--- config.mk ---
export PLATFORM = asap7
export DESIGN_NAME = mux_rr_scheduler
export DESIGN_NICKNAME = d
export VERILOG_FILES = /design/src/rtl/mux_sched_pkg.sv /design/src/rtl/mux_rr_scheduler_rr_pick.sv /design/src/rtl/mux_rr_scheduler.sv
export SDC_FILE = /design/constraint.sdc
export NUM_CORES = 1
export LEC_CHECK = 0
export ABC_CLOCK_PERIOD_IN_PS = 690
export BUFFER_PORTS_ARGS = -buffer_cell BUFx4_ASAP7_75t_R
export CORE_MARGIN = 1
export CORE_UTILIZATION = 44
export CORNER = TC
export CTS_CLUSTER_DIAMETER = 15
export DETAILED_ROUTE_END_ITERATION = 8
export GPL_TIMING_DRIVEN = 0
export SLEW_MARGIN = 20
export SYNTH_ARGS = -nofsm -noshare
export SYNTH_HDL_FRONTEND = slang
export SYNTH_HIERARCHICAL = 1
export SYNTH_MINIMUM_KEEP_SIZE = 0
export SYNTH_SLANG_ARGS = --single-unit
--- constraint.sdc ---
# times in ps, capacitances in fF
create_clock -name clk -period 690 [get_ports clk]
set_input_delay 34.5 -clock clk [delete_from_list [all_inputs] [get_ports clk]]
set_output_delay 34.5 -clock clk [all_outputs]
set_load 5 [all_outputs]
--- src/rtl/mux_sched_pkg.sv ---
// Shared types and constants for the round-robin mux scheduler.
//   N_IN    : number of requesters / mux data inputs
//   SEL_W   : width of the mux select (log2 of N_IN)
//   sel_t   : mux select / requester index
//   state_t : scheduler FSM state
package mux_sched_pkg;

  localparam int N_IN  = 8;
  localparam int SEL_W = 3;

  typedef logic [SEL_W-1:0] sel_t;

  typedef enum logic {
    S_IDLE,
    S_GRANT
  } state_t;

endpackage

--- src/rtl/mux_rr_scheduler_rr_pick.sv ---
// Combinational round-robin pick: returns the first set bit of req,
// scanning from index ptr upward with wrap from N_IN-1 back to 0.
//   req   [N_IN-1:0] : request vector
//   ptr   sel_t      : highest-priority index for this pick
//   idx   sel_t      : winning index (0 when nothing found)
//   found 1          : at least one request is set
module rr_pick
  import mux_sched_pkg::*;
(
  input  logic [N_IN-1:0] req,
  input  sel_t            ptr,
  output sel_t            idx,
  output logic            found
);

  logic [2*N_IN-1:0] w_dbl;
  logic [N_IN-1:0]   w_rot;
  sel_t              w_off;

  // Rotate so that req[ptr] lands at bit 0; the doubled vector makes the
  // wrapped bits fall in naturally when shifting right.
  assign w_dbl = {req, req} >> ptr;
  assign w_rot = w_dbl[N_IN-1:0];

  // Priority-encode the lowest set bit of the rotated vector. Scanning from
  // the top down lets the last match (the lowest index) win.
  always_comb begin
    // NOTE: w_off gets a default before the loop so no path leaves it
    // unassigned, which would otherwise infer a latch.
    w_off = '0;
    for (int i = N_IN - 1; i >= 0; i--) begin
      if (w_rot[i]) w_off = sel_t'(i);
    end
  end

  // Un-rotate: the offset is relative to ptr; 3-bit addition wraps mod 8.
  assign idx   = ptr + w_off;
  assign found = |req;

endmodule

--- src/rtl/mux_rr_scheduler.sv ---
// Round-robin scheduler sharing an 8:1 single-bit mux among 8 requesters.
// Each grant lasts until the requester drops its request or BURST_LEN
// beats (valid && out_ready) have been accepted; release regrants on the
// same edge when another request is pending, with the releasing requester
// at lowest priority.
//   clk       : rising-edge clock
//   rst       : asynchronous active-high reset
//   req       : per-requester request level
//   out_ready : downstream accepts the mux output this cycle
//   sel       : mux select (index of the granted requester)
//   grant     : one-hot grant, zero when idle
//   valid     : a grant is active, mux output is valid
//   beat_cnt  : beats accepted in the current grant
module mux_rr_scheduler
  import mux_sched_pkg::*;
#(
  parameter int BURST_LEN = 4
) (
  input  logic            clk,
  input  logic            rst,
  input  logic [N_IN-1:0] req,
  input  logic            out_ready,
  output sel_t            sel,
  output logic [N_IN-1:0] grant,
  output logic            valid,
  output logic [3:0]      beat_cnt
);

  state_t          r_state, w_state_n;
  sel_t            r_ptr,   w_ptr_n;
  sel_t            r_sel,   w_sel_n;
  logic [N_IN-1:0] r_grant, w_grant_n;
  logic            r_valid, w_valid_n;
  logic [3:0]      r_beat,  w_beat_n;

  sel_t            w_pick_ptr;
  sel_t            w_idx;
  logic            w_found;
  logic            w_accept;
  logic            w_last;
  logic            w_release;

  // While granted, the only pick that matters is the one taken on release,
  // which starts just after the current owner.
  assign w_pick_ptr = (r_state == S_GRANT) ? r_sel + sel_t'(1) : r_ptr;

  rr_pick u_pick (
    .req   (req),
    .ptr   (w_pick_ptr),
    .idx   (w_idx),
    .found (w_found)
  );

  assign w_accept  = r_valid && out_ready;
  assign w_last    = w_accept && (r_beat == 4'(BURST_LEN - 1));
  // Drop and last beat in the same cycle collapse into one release.
  assign w_release = (r_state == S_GRANT) && (!req[r_sel] || w_last);

  always_comb begin
    w_state_n = r_state;
    w_ptr_n   = r_ptr;
    w_sel_n   = r_sel;
    w_grant_n = r_grant;
    w_valid_n = r_valid;
    w_beat_n  = r_beat;
    case (r_state)
      S_IDLE: begin
        w_beat_n = '0;
        if (w_found) begin
          w_state_n = S_GRANT;
          w_sel_n   = w_idx;
          w_grant_n = N_IN'(1) << w_idx;
          w_valid_n = 1'b1;
        end
      end
      S_GRANT: begin
        if (w_release) begin
          w_ptr_n  = r_sel + sel_t'(1);
          w_beat_n = '0;
          if (w_found) begin
            w_sel_n   = w_idx;
            w_grant_n = N_IN'(1) << w_idx;
          end else begin
            // sel keeps its last value while idle.
            w_state_n = S_IDLE;
            w_grant_n = '0;
            w_valid_n = 1'b0;
          end
        end else if (w_accept) begin
          w_beat_n = r_beat + 4'd1;
        end
      end
      default: w_state_n = S_IDLE;
    endcase
  end

  always_ff @(posedge clk or posedge rst) begin
    if (rst) begin
      r_state <= S_IDLE;
      r_ptr   <= '0;
      r_sel   <= '0;
      r_grant <= '0;
      r_valid <= 1'b0;
      r_beat  <= '0;
    end else begin
      // NOTE: non-blocking assignments so every register samples the
      // pre-edge values regardless of statement order.
      r_state <= w_state_n;
      r_ptr   <= w_ptr_n;
      r_sel   <= w_sel_n;
      r_grant <= w_grant_n;
      r_valid <= w_valid_n;
      r_beat  <= w_beat_n;
    end
  end

  assign sel      = r_sel;
  assign grant    = r_grant;
  assign valid    = r_valid;
  assign beat_cnt = r_beat;

endmodule

# [Word level (Yosys, flattened, before mapping)]
# Index checks and enable logic that the tools add are counted.
[totals] regBits=20 inputBits=11 output_inout_bits=16 elab_cells=55
[classes] addsub=3 magnitude_cmp=1 n_eq_ne=5 shift=2 mux=28 bitwise=1 reduce_logical=9
[ops] op="two-way mux 3 bit" n=11
[ops] op="two-way mux 8 bit" n=3
[ops] op="case mux 8 bit (2 select lines)" n=1
[ops] op="right shift 16 x 3 -> 8 bit" n=1
[ops] op="two-way mux 4 bit" n=2
[ops] op="case mux 4 bit (2 select lines)" n=1
[ops] op="OR reduction 8 bit" n=1
[ops] op="left shift 1 x 3 -> 8 bit (first input constant)" n=1
[ops] op="two-way mux 1 bit" n=6
[ops] op="case mux 3 bit (2 select lines)" n=1
[ops] op="adder 4 x 1 -> 4 bit (second input constant)" n=1
[ops] op="equality test 4 x 2 -> 1 bit (second input constant)" n=1
[ops] op="less-than comparator 3 x 4 -> 1 bit (second input constant)" n=1
[ops] op="!= test 2 x 1 -> 1 bit (second input constant)" n=2
[ops] op="case mux 1 bit (2 select lines)" n=2
[ops] op="AND reduction 2 bit" n=2
[ops] op="adder 3 x 1 -> 3 bit (second input constant)" n=1
[ops] op="adder 3 bit" n=1
[ops] op="binary-select mux 1 bit (select 3 bit)" n=1
[ops] op="logical AND 1 bit" n=3
[ops] op="!= test 3 x 1 -> 1 bit (second input constant)" n=1
[ops] op="AND reduction 3 bit" n=1
[ops] op="!= test 2 bit (second input constant)" n=1
[ops] op="zero test 1 bit" n=1
[ops] op="2 further kinds" n=2

# [Depth between registers and ports, before layout]
# Gate-level depths: netlist of the first run.
[logic_depth] depth_word=16 mapped_depth=20

# [Hierarchy]
# Netlist of the first run, hierarchy kept.
[by_module_without_submodules] module="mux_rr_scheduler" n_inst=1 cells_each=147 area_each_um2=20.106
[by_module_without_submodules] module="rr_pick" n_inst=1 cells_each=95 area_each_um2=10.002

# [Worst setup path after synthesis of the first run]
# Ideal clock, no wire load.
[synth_path] path_type="register to register" startpoint="reg r_sel[1] (netlist: sel[1])" endpoint="reg r_grant[3] (netlist: grant[3])" arrival_ps=588.8 slack_ps=80.2 path_stages_with_launch=20 path_cell_list="DFFASRHQNx1 INVx2 AO21x1 AND3x1 AO21x1 BUFx2 AND2x2 AO22x1 NOR2x1 OR5x1 AO21x1 AND3x1 FAx1 XOR2x2 XNOR2x2 BUFx2 INVx1 AND4x1 OA21x2 AO221x2"
[synth_between] elab_chain_cells=16 word_cells_on_any_way=24
[synth_lines] item="start: declaration" line="mux_rr_scheduler.sv:31" text="sel_t r_sel, w_sel_n;"
[synth_lines] item="start signal: assignment" line="mux_rr_scheduler.sv:110" text="r_sel <= w_sel_n;"
[synth_lines] item="adder 3 x 1 -> 3 bit (*)" line="mux_rr_scheduler.sv:45" text="assign w_pick_ptr = (r_state == S_GRANT) ? r_sel + sel_t'(1) : r_ptr;"
[synth_lines] item="two-way mux 3 bit (*)" line="mux_rr_scheduler.sv:45"
[synth_lines] item="named net w_pick_ptr[2]" line="mux_rr_scheduler.sv:36" text="sel_t w_pick_ptr;"
[synth_lines] item="right shift 16 x 3 -> 8 bit" line="mux_rr_scheduler_rr_pick.sv:22" text="assign w_dbl = {req, req} >> ptr;"
[synth_lines] item="two-way mux 3 bit (8 in a row)" line="mux_rr_scheduler_rr_pick.sv:32" text="if (w_rot[i]) w_off = sel_t'(i);"
[synth_lines] item="adder 3 bit (*)" line="mux_rr_scheduler_rr_pick.sv:37" text="assign idx = ptr + w_off;"
[synth_lines] item="named net w_idx[2]" line="mux_rr_scheduler.sv:37" text="sel_t w_idx;"
[synth_lines] item="left shift 1 x 3 -> 8 bit (*)" line="mux_rr_scheduler.sv:72, mux_rr_scheduler.sv:82"
[synth_lines] item="two-way mux 8 bit" line="mux_rr_scheduler.sv:80" text="if (w_found) begin"
[synth_lines] item="two-way mux 8 bit" line="mux_rr_scheduler.sv:77" text="if (w_release) begin"
[synth_lines] item="case mux 8 bit (2 select lines) (*)" line="mux_rr_scheduler.sv:66" text="case (r_state)"
[synth_lines] item="end signal: assignment" line="mux_rr_scheduler.sv:111" text="r_grant <= w_grant_n;"
[synth_lines] item="end: declaration" line="mux_rr_scheduler.sv:32" text="logic [N_IN-1:0] r_grant, w_grant_n;"
# The timed path passes the listed nets; every way through them passes the cells marked *. The select of a mux whose other input is x is not followed.
# A chain may end at the register's enable or synchronous reset.

# [Worst setup path after layout of the first run]
[layout_path] startpoint="reg r_sel[0] (netlist: sel[0])" endpoint="reg r_grant[2] (netlist: grant[2])"
# Same word-level chain as after synthesis.

==> flow_summary.toml, run 1 <==
[worst_setup_path]
path_max_fanout = 10
slowest_delay_ps = 73
path_class = "reg2reg"
cp.depth = 20
endpoint_kind = "register"
critPathTopFamily = "compound AO/OA/AOI/OAI gates"
crit_chain = "BUFx12f -> XNOR2x2 -> AND2x2 -> AOI21x1 -> BUFx12f -> BUFx6f -> OA21x2 -> AO22x1 -> NOR2x1 -> OR5x1 -> AO21x1 -> AND3x1 -> FAx1 -> XOR2x2 -> XNOR2x2 -> BUFx2 -> INVx1 -> AND4x1 -> OA21x2 -> AO221x2"
r2r_cells = 20
worstPathArrival_ps = 681
crit_buf_inv = 5
critPathLaunchType = "register"
cp_slowest_cell = "DFFASRHQNx1"
cp.required_ps = 724

[clock_tree]
ctsResizeCount = 0
cts_sinks = 20
cts_buffer_depth = 2
hold_buffers = 0
postCtsSetupRepairBufs = 0
clkLatencyLatePin_ps = 50
cts_root_buf = "BUFx2"
cts_tree = "done"
clk_pin_slew_ps = 40
numCtsBuffers = 3
htree_levels = 1

[drt]
drc = 0
drt-wirelength-per-cell_um = 1.74
drt-total-wl_um = 609
vias = 2433
postRouteAntennaNets = 0
first_iter_violations = 56
via_per_inst = 6.93
dr.pass1.iters = 4

[layout]
final_cell_count_no_fill = 351
fill_cells = 397
final_nets = 304
drive_gt1_share_pct = 40.9
diodes = 0
syn_to_final_growth_pct = 18.4

[logic_synthesis]
netlist_area_um2 = 30.1
synth_top_area_share_pct = 25.2
ys_seq_area_share_pct = 25.2
synth_ff_type = "DFFASRHQNx1"
ys_types = 39
yosys_warnings = 33
ys_top_cells_by_area = "DFFASRHQNx1, OA21x2, OA211x2"
avgSynthCellArea_um2 = 0.124
netlist_instances = 242
synthArstFlopShare_pct = 100
ys_ff_latch = 20
synth_top_area_cell = "DFFASRHQNx1"

[sta]
finalClockSkew_ps = 4.73
fin_tns_setup_ps = 0
fmaxAchievable_mhz = 1550
hold_viol = 0
slew_headroom_pct = 46.9
rsz0062_at_grt = "false"
finalCritPeriodShare_pct = 93.7
tightestPinTransition_ps = 170
slew_viol_final = 0
finalCriticalPeriod_ps = 647
setup_viol = 0

[die]
die_w_um = 10.3
fp-row-count = 30
core_um2 = 66.5
dieHeight_um = 10.3
die-area_um2 = 106
ios = 27
floorplan.initialDensity_pct = 45.3

[grt]
grt_usage_pct = 7.04
grt_start_max_net_pins = 21
grt_overflow = 0
grt_pass1_vias = 2124
grt_pass1_wl_um = 1010

[status]
status = "finished clean"

[placed_design]
io_buffers = 26
hpwl_um = 469
gp_congestion = 0.566
place_inst = 347

[min_path]
whs_path_depth = 3
hp-class = "in2reg"

[flow_run]
maxCapViolations = 0
[path summary, 6_finish.rpt]
check                         endpoint  slack, ps      start
setup reg to reg              grant[2]         43     sel[0]
setup / recovery              grant[2]         43     sel[0]
max in group asynchronous        valid        632        rst
min in group asynchronous  beat_cnt[3]         29        rst
hold reg to reg               r_ptr[0]         58   r_ptr[0]
hold / removal             beat_cnt[0]         20  out_ready
[metal layers]
layer / wire length [um] / global-route usage (%) / vias up
M7: 0 / 0 / -
M3: 276 / 12.2 / 105
M4: 38 / 1.76 / 18
M1: - / - / 939
M5: 13 / 1.25 / 0
M2: 280 / 19.2 / 1371
M6: 0 / 0 / 0
[metrics by stage]
| stage | worst slack (ps) | instance area (um^2) | utilization [%] | hold slack, ps |
|---|---|---|---|---|
| final | 43.2 | 35.6 | 53.6 | 20.4 |
| after global routing | 22.3 | 35.6 | 53.6 | 20.2 |
| after CTS | 44.6 | 35.6 | 53.6 | 20.7 |
| after detailed placement | 52.3 | 35.3 | 53.2 | 60.0 |
| after global placement | 51.1 | 35.3 | 53.2 | 59.5 |
| after floorplan | 80.2 | 30.9 | - | 53.2 |
[placed cells by master, fill, tap and decap left out, types with 2 or more instances in the layout]
master and instances:
AO221x1 2, AOI21x1 4, DFFASRHQNx1 20, OR3x1 5, BUFx4 26, OR2x2 6
AOI211x1 4, INVx1 30, OA22x2 3, XNOR2x2 3, AO22x1 6, OAI21x1 7
INVx3 2, BUFx2 10, NAND2x2 2, OA21x2 20, NAND2x1 17, AND4x1 7
OR4x1 5, AND3x1 14, TIEHIx1 20, AOI22x1 3, AND2x2 10, AO221x2 8
INVx2 4, OR5x1 2, AO21x1 7, OA211x2 13, BUFx6f 4, NOR2x1 15
BUFx12f 3
[cell families after synthesis]
group	share of synthesized area, %
AOI/OAI and AO/OA	33.1
xor gates and xnor gates	2.13
adders and majority gates	0.678
buffers and inverters	12.0
DFF	25.2
other	0.145
and+or+nand+nor	26.8
[cell usage after synthesis (4+ instances only)]
cell,n
AOI211x1,4
BUFx6f,4
AO221x2,8
OA211x2,13
OA21x2,20
OR4x1,5
DFFASRHQNx1,20
OR3x1,5
INVx2,4
OAI21x1,7
AND4x1,7
AOI21x1,4
BUFx2,7
AO22x1,6
INVx1,30
NOR2x1,15
OR2x2,6
AO21x1,7
NAND2x1,17
AND3x1,14
AND2x2,10
[final cells by class]
class,count,area [um^2],share of cell area (%)
clock buffers,3,0.219,0.614
well taps,60,1.75,4.91
repair buffers,26,2.65,7.45
clock inverters,1,0.0729,0.205
multi-input cells,171,18.9,52.9
inverters,36,1.74,4.87
plain buffers,14,1.88,5.28
tie cells,20,0.875,2.45
flip-flops and latches,20,7.58,21.3
[sequential cells by signal, indices dropped and copies added (netlist names)]
name      cells
beat_cnt      4
r_ptr         3
r_state       1
valid         1
sel           3
grant         8
[worst reg2reg max path, stage delays in order, from the launching register on]
cell         delay [ps]
DFFASRHQNx1          73
BUFx12f              25
XNOR2x2              37
AND2x2               22
AOI21x1              28
BUFx12f              30
BUFx6f               23
OA21x2               29
AO22x1               31
NOR2x1               16
OR5x1                49
AO21x1               27
AND3x1               22
FAx1                 27
XOR2x2               29
XNOR2x2              34
BUFx2                28
INVx1                25
AND4x1               35
OA21x2               22
AO221x2              20
Power of run 1 is not shown: default switching activity piles up to over one toggle a cycle in this logic, so the estimate is an artifact.
==> run 2, diff against run 1 <==
--- a/config.mk
+++ b/config.mk
@@ -5,13 +5,14 @@
 export SDC_FILE = /design/constraint.sdc
 export NUM_CORES = 1
 export LEC_CHECK = 0
+export ABC_AREA = 1
 export ABC_CLOCK_PERIOD_IN_PS = 690
-export BUFFER_PORTS_ARGS = -buffer_cell BUFx4_ASAP7_75t_R
 export CORE_MARGIN = 1
 export CORE_UTILIZATION = 44
 export CORNER = TC
 export CTS_CLUSTER_DIAMETER = 15
 export DETAILED_ROUTE_END_ITERATION = 8
+export DONT_BUFFER_PORTS = 1
 export GPL_TIMING_DRIVEN = 0
 export SLEW_MARGIN = 20
 export SYNTH_ARGS = -nofsm -noshare
==> run 2 against run 1 <==
Compared with the run above: largest cell class unchanged; design area is 9.9% higher; sequential share of layout area is 1.9 points lower; utilization shrank 4.6 points.
==> flow_summary.toml, run 2 <==
[worst_setup_path]
cp_slowest_cell = "DFFASRHQNx1"
endpoint_kind = "register"
crit_chain = "BUFx3 -> INVx1 -> BUFx2 -> NOR2x1 -> AO21x1 -> BUFx12f -> BUFx6f -> NAND2x1 -> AOI21x1 -> OAI21x1 -> NAND2x1 -> OAI21x1 -> AOI21x1 -> OAI21x1 -> AND3x1 -> FAx1 -> XOR2x2 -> OA31x2 -> NOR2x2 -> AOI21x1 -> AND3x1 -> AOI21x1 -> NOR2x1"
path_max_fanout = 10
crit_buf_inv = 5
critPathLaunchType = "register"
path_class = "reg2reg"
cpMostUsedCell = "AOI21x1"
critPathTopFamily = "compound AO/OA/AOI/OAI gates"
r2r-start = "r_state"
worstPathArrival_ps = 654
crit_start = "r_state"
slowest_delay_ps = 61
cp.required_ps = 720

[die]
die_w_um = 11.0
core_um2 = 79.9
fp-row-count = 33
die-area_um2 = 122
ios = 27
floorplan.initialDensity_pct = 45.0
dieHeight_um = 11.0

[grt]
grt_start_max_net_pins = 21
grt_usage_pct = 6.98
grt_pass1_wl_um = 1110
grt_pass1_vias = 2332
grt_overflow = 0

[layout]
final_area_um2 = 39.2
fill_cells = 457
diodes = 0
ff_latch_area_um2 = 7.58
final_nets = 349
final_common_cell = "NAND2x1"
drive_gt1_share_pct = 15.2
largest_register_ffs = 8
multi_input_area_um2 = 23.9
fin_util_pct = 49.0
syn_to_final_growth_pct = 8.96
mostFrequentLayoutCells = "NAND2x1, AOI21x1, INVx1"

[drt]
first_iter_violations = 59
via_per_inst = 6.39
drt-total-wl_um = 685
vias = 2567
dr.pass1.iters = 3
postRouteAntennaNets = 0
drc = 0
drt-wirelength-per-cell_um = 1.70

[sta]
slew_viol_final = 0
rsz0062_at_grt = "false"
fin_hold_ws_ps = 7.07
finalCritPeriodShare_pct = 90.4
tightestPinTransition_ps = 172
fmaxAchievable_mhz = 1600
slew_headroom_pct = 46.3
setup_viol = 0
fin_tns_setup_ps = 0
finalClockSkew_ps = 4.72
hold_viol = 0
finalCriticalPeriod_ps = 624

[clock_tree]
clk_pin_slew_ps = 35
postCtsSetupRepairBufs = 0
cts_root_buf = "BUFx2"
clkLatencyLatePin_ps = 48
cts_tree = "done"
numCtsBuffers = 3
cts_buffer_depth = 2
htree_levels = 1
cts_sinks = 20

[logic_synthesis]
avgSynthCellArea_um2 = 0.115
netlist_area_um2 = 35.9
synth_top_area_cell = "DFFASRHQNx1"
synthArstFlopShare_pct = 100
ys_ff_latch = 20
ys_types = 34
yosys_warnings = 33
synth_top_area_share_pct = 21.1
synth_comb_area_leader = "simple AND/OR/NAND/NOR gates"
synth.most_common_cell = "NAND2x1"
synthTopCellsByCount = "NAND2x1, AOI21x1, INVx1"
synthSimpleGateAreaFrac_pct = 34.3
synth_fa_ha_area_share_pct = 0.568
synth-compound-area-share_pct = 29.7
ys_top_cells_by_area = "DFFASRHQNx1, AOI21x1, NAND2x1"
synth-xor-area-share_pct = 1.78
ys_seq_area_share_pct = 21.1
netlist_instances = 312
synth_ff_type = "DFFASRHQNx1"

[min_path]
hp-class = "in2async"

[status]
status = "finished clean"

[placed_design]
placed_area_um2 = 38.7
io_buffers = 0
gp_congestion = 0.553
hpwl_um = 554

[flow_run]
maxCapViolations = 0
[run 2: cell types whose count changed after synthesis, sizes merged, moves of 11 or more]
cell   delta
OAI21    +29
OA211    -12
OA21     -18
AOI21    +41
NOR2     +20
NAND2    +43
INV      +11
[run 2: routing by layer]
layer	vias up	routed length, um	global-route usage [%]	share of wire [%]
M4	24	52	1.81	7.6
M2	1412	287	17.5	42
M7	-	0	0	0
M6	0	0	0	0
M1	1025	-	-	-
M5	0	25	1.60	3.6
M3	106	319	13.1	47
[run 2: final timing paths]
kind | end | slack [ps] | cells after the start
worst min register to register | r_ptr[1] | 67 | 2
worst max-delay path | grant[3] | 66 | 23
max in group asynchronous | r_ptr[1] | 653 | 1
worst min-delay path | beat_cnt[2] | 7 | 1
worst max register to register | grant[3] | 66 | 23
min in group clk | beat_cnt[0] | 16 | 3
[run 2: cell type report]
| type | count | share of cell area, % |
|---|---|---|
| multi-input combinational | 230 | 60.9 |
| sequential | 20 | 19.4 |
| inverter | 47 | 6.07 |
| buffer | 14 | 5.29 |
| tap | 66 | 4.91 |
| tie | 20 | 2.23 |
| clock buffer | 4 | 1.01 |
| timing repair buffer | 1 | 0.186 |
[run 2: worst register-to-register path, stage delays in order (launching register included)]
cell and delay, ps:
DFFASRHQNx1 61, BUFx3 30, INVx1 24, BUFx2 41, NOR2x1 17, AO21x1 30
BUFx12f 25, BUFx6f 30, NAND2x1 24, AOI21x1 20, OAI21x1 17, NAND2x1 16
OAI21x1 11, AOI21x1 12, OAI21x1 18, AND3x1 34, FAx1 24, XOR2x2 42
OA31x2 32, NOR2x2 15, AOI21x1 24, AND3x1 32, AOI21x1 12, NOR2x1 13
[run 2: logic make-up (layout without fill, tap and decap cells)]
| family | after synthesis | count (layout) |
|---|---|---|
| AOI/OAI and AO/OA | 93 | 93 |
| xor gates and xnor gates | 4 | 4 |
| adders and majority gates | 1 | 1 |
| buffers and inverters | 61 | 66 |
| DFF | 20 | 20 |
| other | 1 | 20 |
| and+or+nand+nor | 132 | 132 |
[run 2: through the flow]
stage                     instances  worst slack, ps
final                           402             66.0
after global placement          397             72.8
after floorplan                 331              110
after detailed placement        397             72.7
after global routing            402             39.7
after CTS                       402             67.0
[run 2: repair_timing]
action,CTS,global route
gates resized for setup,0,0
hold buffers,1,0
hold endpoints to repair,1,0
Power of run 2 is left out for the same reason.
==> run 3, diff against run 2 <==
--- a/config.mk
+++ b/config.mk
@@ -7,9 +7,11 @@
 export LEC_CHECK = 0
 export ABC_AREA = 1
 export ABC_CLOCK_PERIOD_IN_PS = 690
+export CORE_ASPECT_RATIO = 1.4
 export CORE_MARGIN = 1
 export CORE_UTILIZATION = 44
 export CORNER = TC
+export CTS_BUF_LIST = BUFx16f_ASAP7_75t_R
 export CTS_CLUSTER_DIAMETER = 15
 export DETAILED_ROUTE_END_ITERATION = 8
 export DONT_BUFFER_PORTS = 1
==> run 3 against run 2 <==
Compared with the run above: critical path depth is the same; routed wire length grew 1.8%; sequential share of layout area shrank 0.44 points; hold slack gained 11 ps.
==> flow_summary.toml, run 3 (same netlist as run 2, synthesis figures left out) <==
[placed_design]
gp_congestion = 0.569
io_buffers = 0
hpwl_um = 574

[min_path]
hold_start = "out_ready"
hp-class = "in2reg"
whs_path_depth = 2
min_to = "beat_cnt[0]"

[layout]
drive_gt1_share_pct = 14.9
mostFrequentLayoutCells = "NAND2x1, AOI21x1, INVx1"
final_nets = 348
syn_to_final_growth_pct = 11.5
largest_register_ffs = 8
diodes = 0
final_common_cell = "NAND2x1"

[worst_setup_path]
slowest_delay_ps = 54
reg2reg_to = "grant[2]"
r2r_cells = 23
r2r_slack_ps = 69
path_class = "reg2reg"
r2r-start = "r_state"
cpMostUsedCell = "AOI21x1"
path_max_fanout = 10
cp_slowest_cell = "DFFASRHQNx1"
crit_chain = "BUFx3 -> INVx1 -> BUFx2 -> NOR2x1 -> AO21x1 -> BUFx12f -> BUFx6f -> NAND2x1 -> AOI21x1 -> OAI21x1 -> NAND2x1 -> OAI21x1 -> AOI21x1 -> OAI21x1 -> AND3x1 -> FAx1 -> XOR2x2 -> OA31x2 -> NOR2x2 -> AOI21x1 -> AND3x1 -> AOI21x1 -> NOR2x1"
endpoint_kind = "register"
cp.required_ps = 709
crit_buf_inv = 5
critPathLaunchType = "register"
worstPathArrival_ps = 640
critPathTopFamily = "compound AO/OA/AOI/OAI gates"

[clock_tree]
cts_tree = "done"
cts_sinks = 20
htree_levels = 1
numCtsBuffers = 3
clkLatencyLatePin_ps = 37
clk_pin_slew_ps = 10
cts_buffer_depth = 2
postCtsSetupRepairBufs = 0
ctsResizeCount = 0
cts_root_buf = "BUFx16f"
hold_buffers = 0

[drt]
first_iter_violations = 5
drt-wirelength-per-cell_um = 1.69
vias = 2482
drt-total-wl_um = 697
via_per_inst = 6.01
drc = 0
wl_m3_um = 410
route.m4.wl_um = 31
dr.pass1.iters = 2
wl_m2_um = 235
postRouteAntennaNets = 0

[grt]
grt_pass1_vias = 2442
grt_pass1_wl_um = 1170
grt_usage_pct = 7.49
grt_overflow = 0
grt_start_max_net_pins = 21

[sta]
finalCriticalPeriod_ps = 621
rsz0062_at_grt = "false"
tightestPinTransition_ps = 167
slew_viol_final = 0
finalCritPeriodShare_pct = 90.0
hold_viol = 0
finalClockSkew_ps = 1.39
fin_tns_setup_ps = 0
setup_viol = 0
slew_headroom_pct = 47.7
fmaxAchievable_mhz = 1610

[die]
core_um2 = 79.6
die_w_um = 9.64
floorplan.initialDensity_pct = 45.1
dieHeight_um = 12.7
fp-row-count = 39
die-area_um2 = 122
ios = 27

[flow_run]
maxCapViolations = 0

[status]
status = "finished clean"
-- run 3: cell count changes in the layout (fill, tap and decap cells not counted) --
| cell | delta |
|---|---|
| INVx2 | +1 |
| BUFx16f | +3 |
| BUFx8 | -1 |
| BUFx2 | -4 |
-- run 3: layer usage --
metal / global-route usage (%) / vias to the layer above / share of wire [%]
M1: - / 1023 / -
M2: 14.6 / 1373 / 34
M3: 17.7 / 65 / 59
M4: 1.69 / 21 / 4.4
M5: 1.79 / 0 / 2.9
M6: 0 / 0 / 0
M7: 0 / - / 0
-- run 3: worst reg2reg max path: stages, from the launching register on --
cell,delay [ps]
DFFASRHQNx1,54
BUFx3,30
INVx1,27
BUFx2,42
NOR2x1,16
AO21x1,30
BUFx12f,25
BUFx6f,30
NAND2x1,25
AOI21x1,20
OAI21x1,17
NAND2x1,17
OAI21x1,12
AOI21x1,12
OAI21x1,18
AND3x1,35
FAx1,24
XOR2x2,41
OA31x2,32
NOR2x2,16
AOI21x1,24
AND3x1,32
AOI21x1,12
NOR2x1,13
-- run 3: cell type report --
class / count / area, um^2
Buffer: 14 / 2.07
Clock buffer: 3 / 0.962
Clock inverter: 1 / 0.0583
Fill cell: 462 / 39.5
Inverter: 47 / 2.38
Multi-Input combinational cell: 230 / 23.9
Sequential cell: 20 / 7.58
Tap cell: 78 / 2.27
Tie cell: 20 / 0.875
-- run 3: worst max path at each step --
stage,from,slack (ps),endpoint,cells after the start
6_report,r_state,69,grant[2],23
5_1_grt,r_state,43,grant[2],23
4_1_cts,r_state,73,grant[1],23
3_5_place_dp,r_state,72,grant[1],23
3_3_place_gp,r_state,73,grant[1],23
2_1_floorplan,r_state,110,grant[1],23
-- run 3: metrics by stage --
step           hold WS [ps]  utilization, %  worst slack, ps  cells  cell area, um^2
5_1_grt                17.2            50.3             43.2    413             40.1
4_1_cts                18.0            50.3             73.0    413             40.1
6_report               18.3            50.3             69.1    413             40.1
2_1_floorplan          53.2               -              110    331             36.8
3_3_place_gp           57.8            49.0             73.4    409             39.0
3_5_place_dp           58.2            49.0             71.7    409             39.0
Power of run 3 is left out for the same reason.
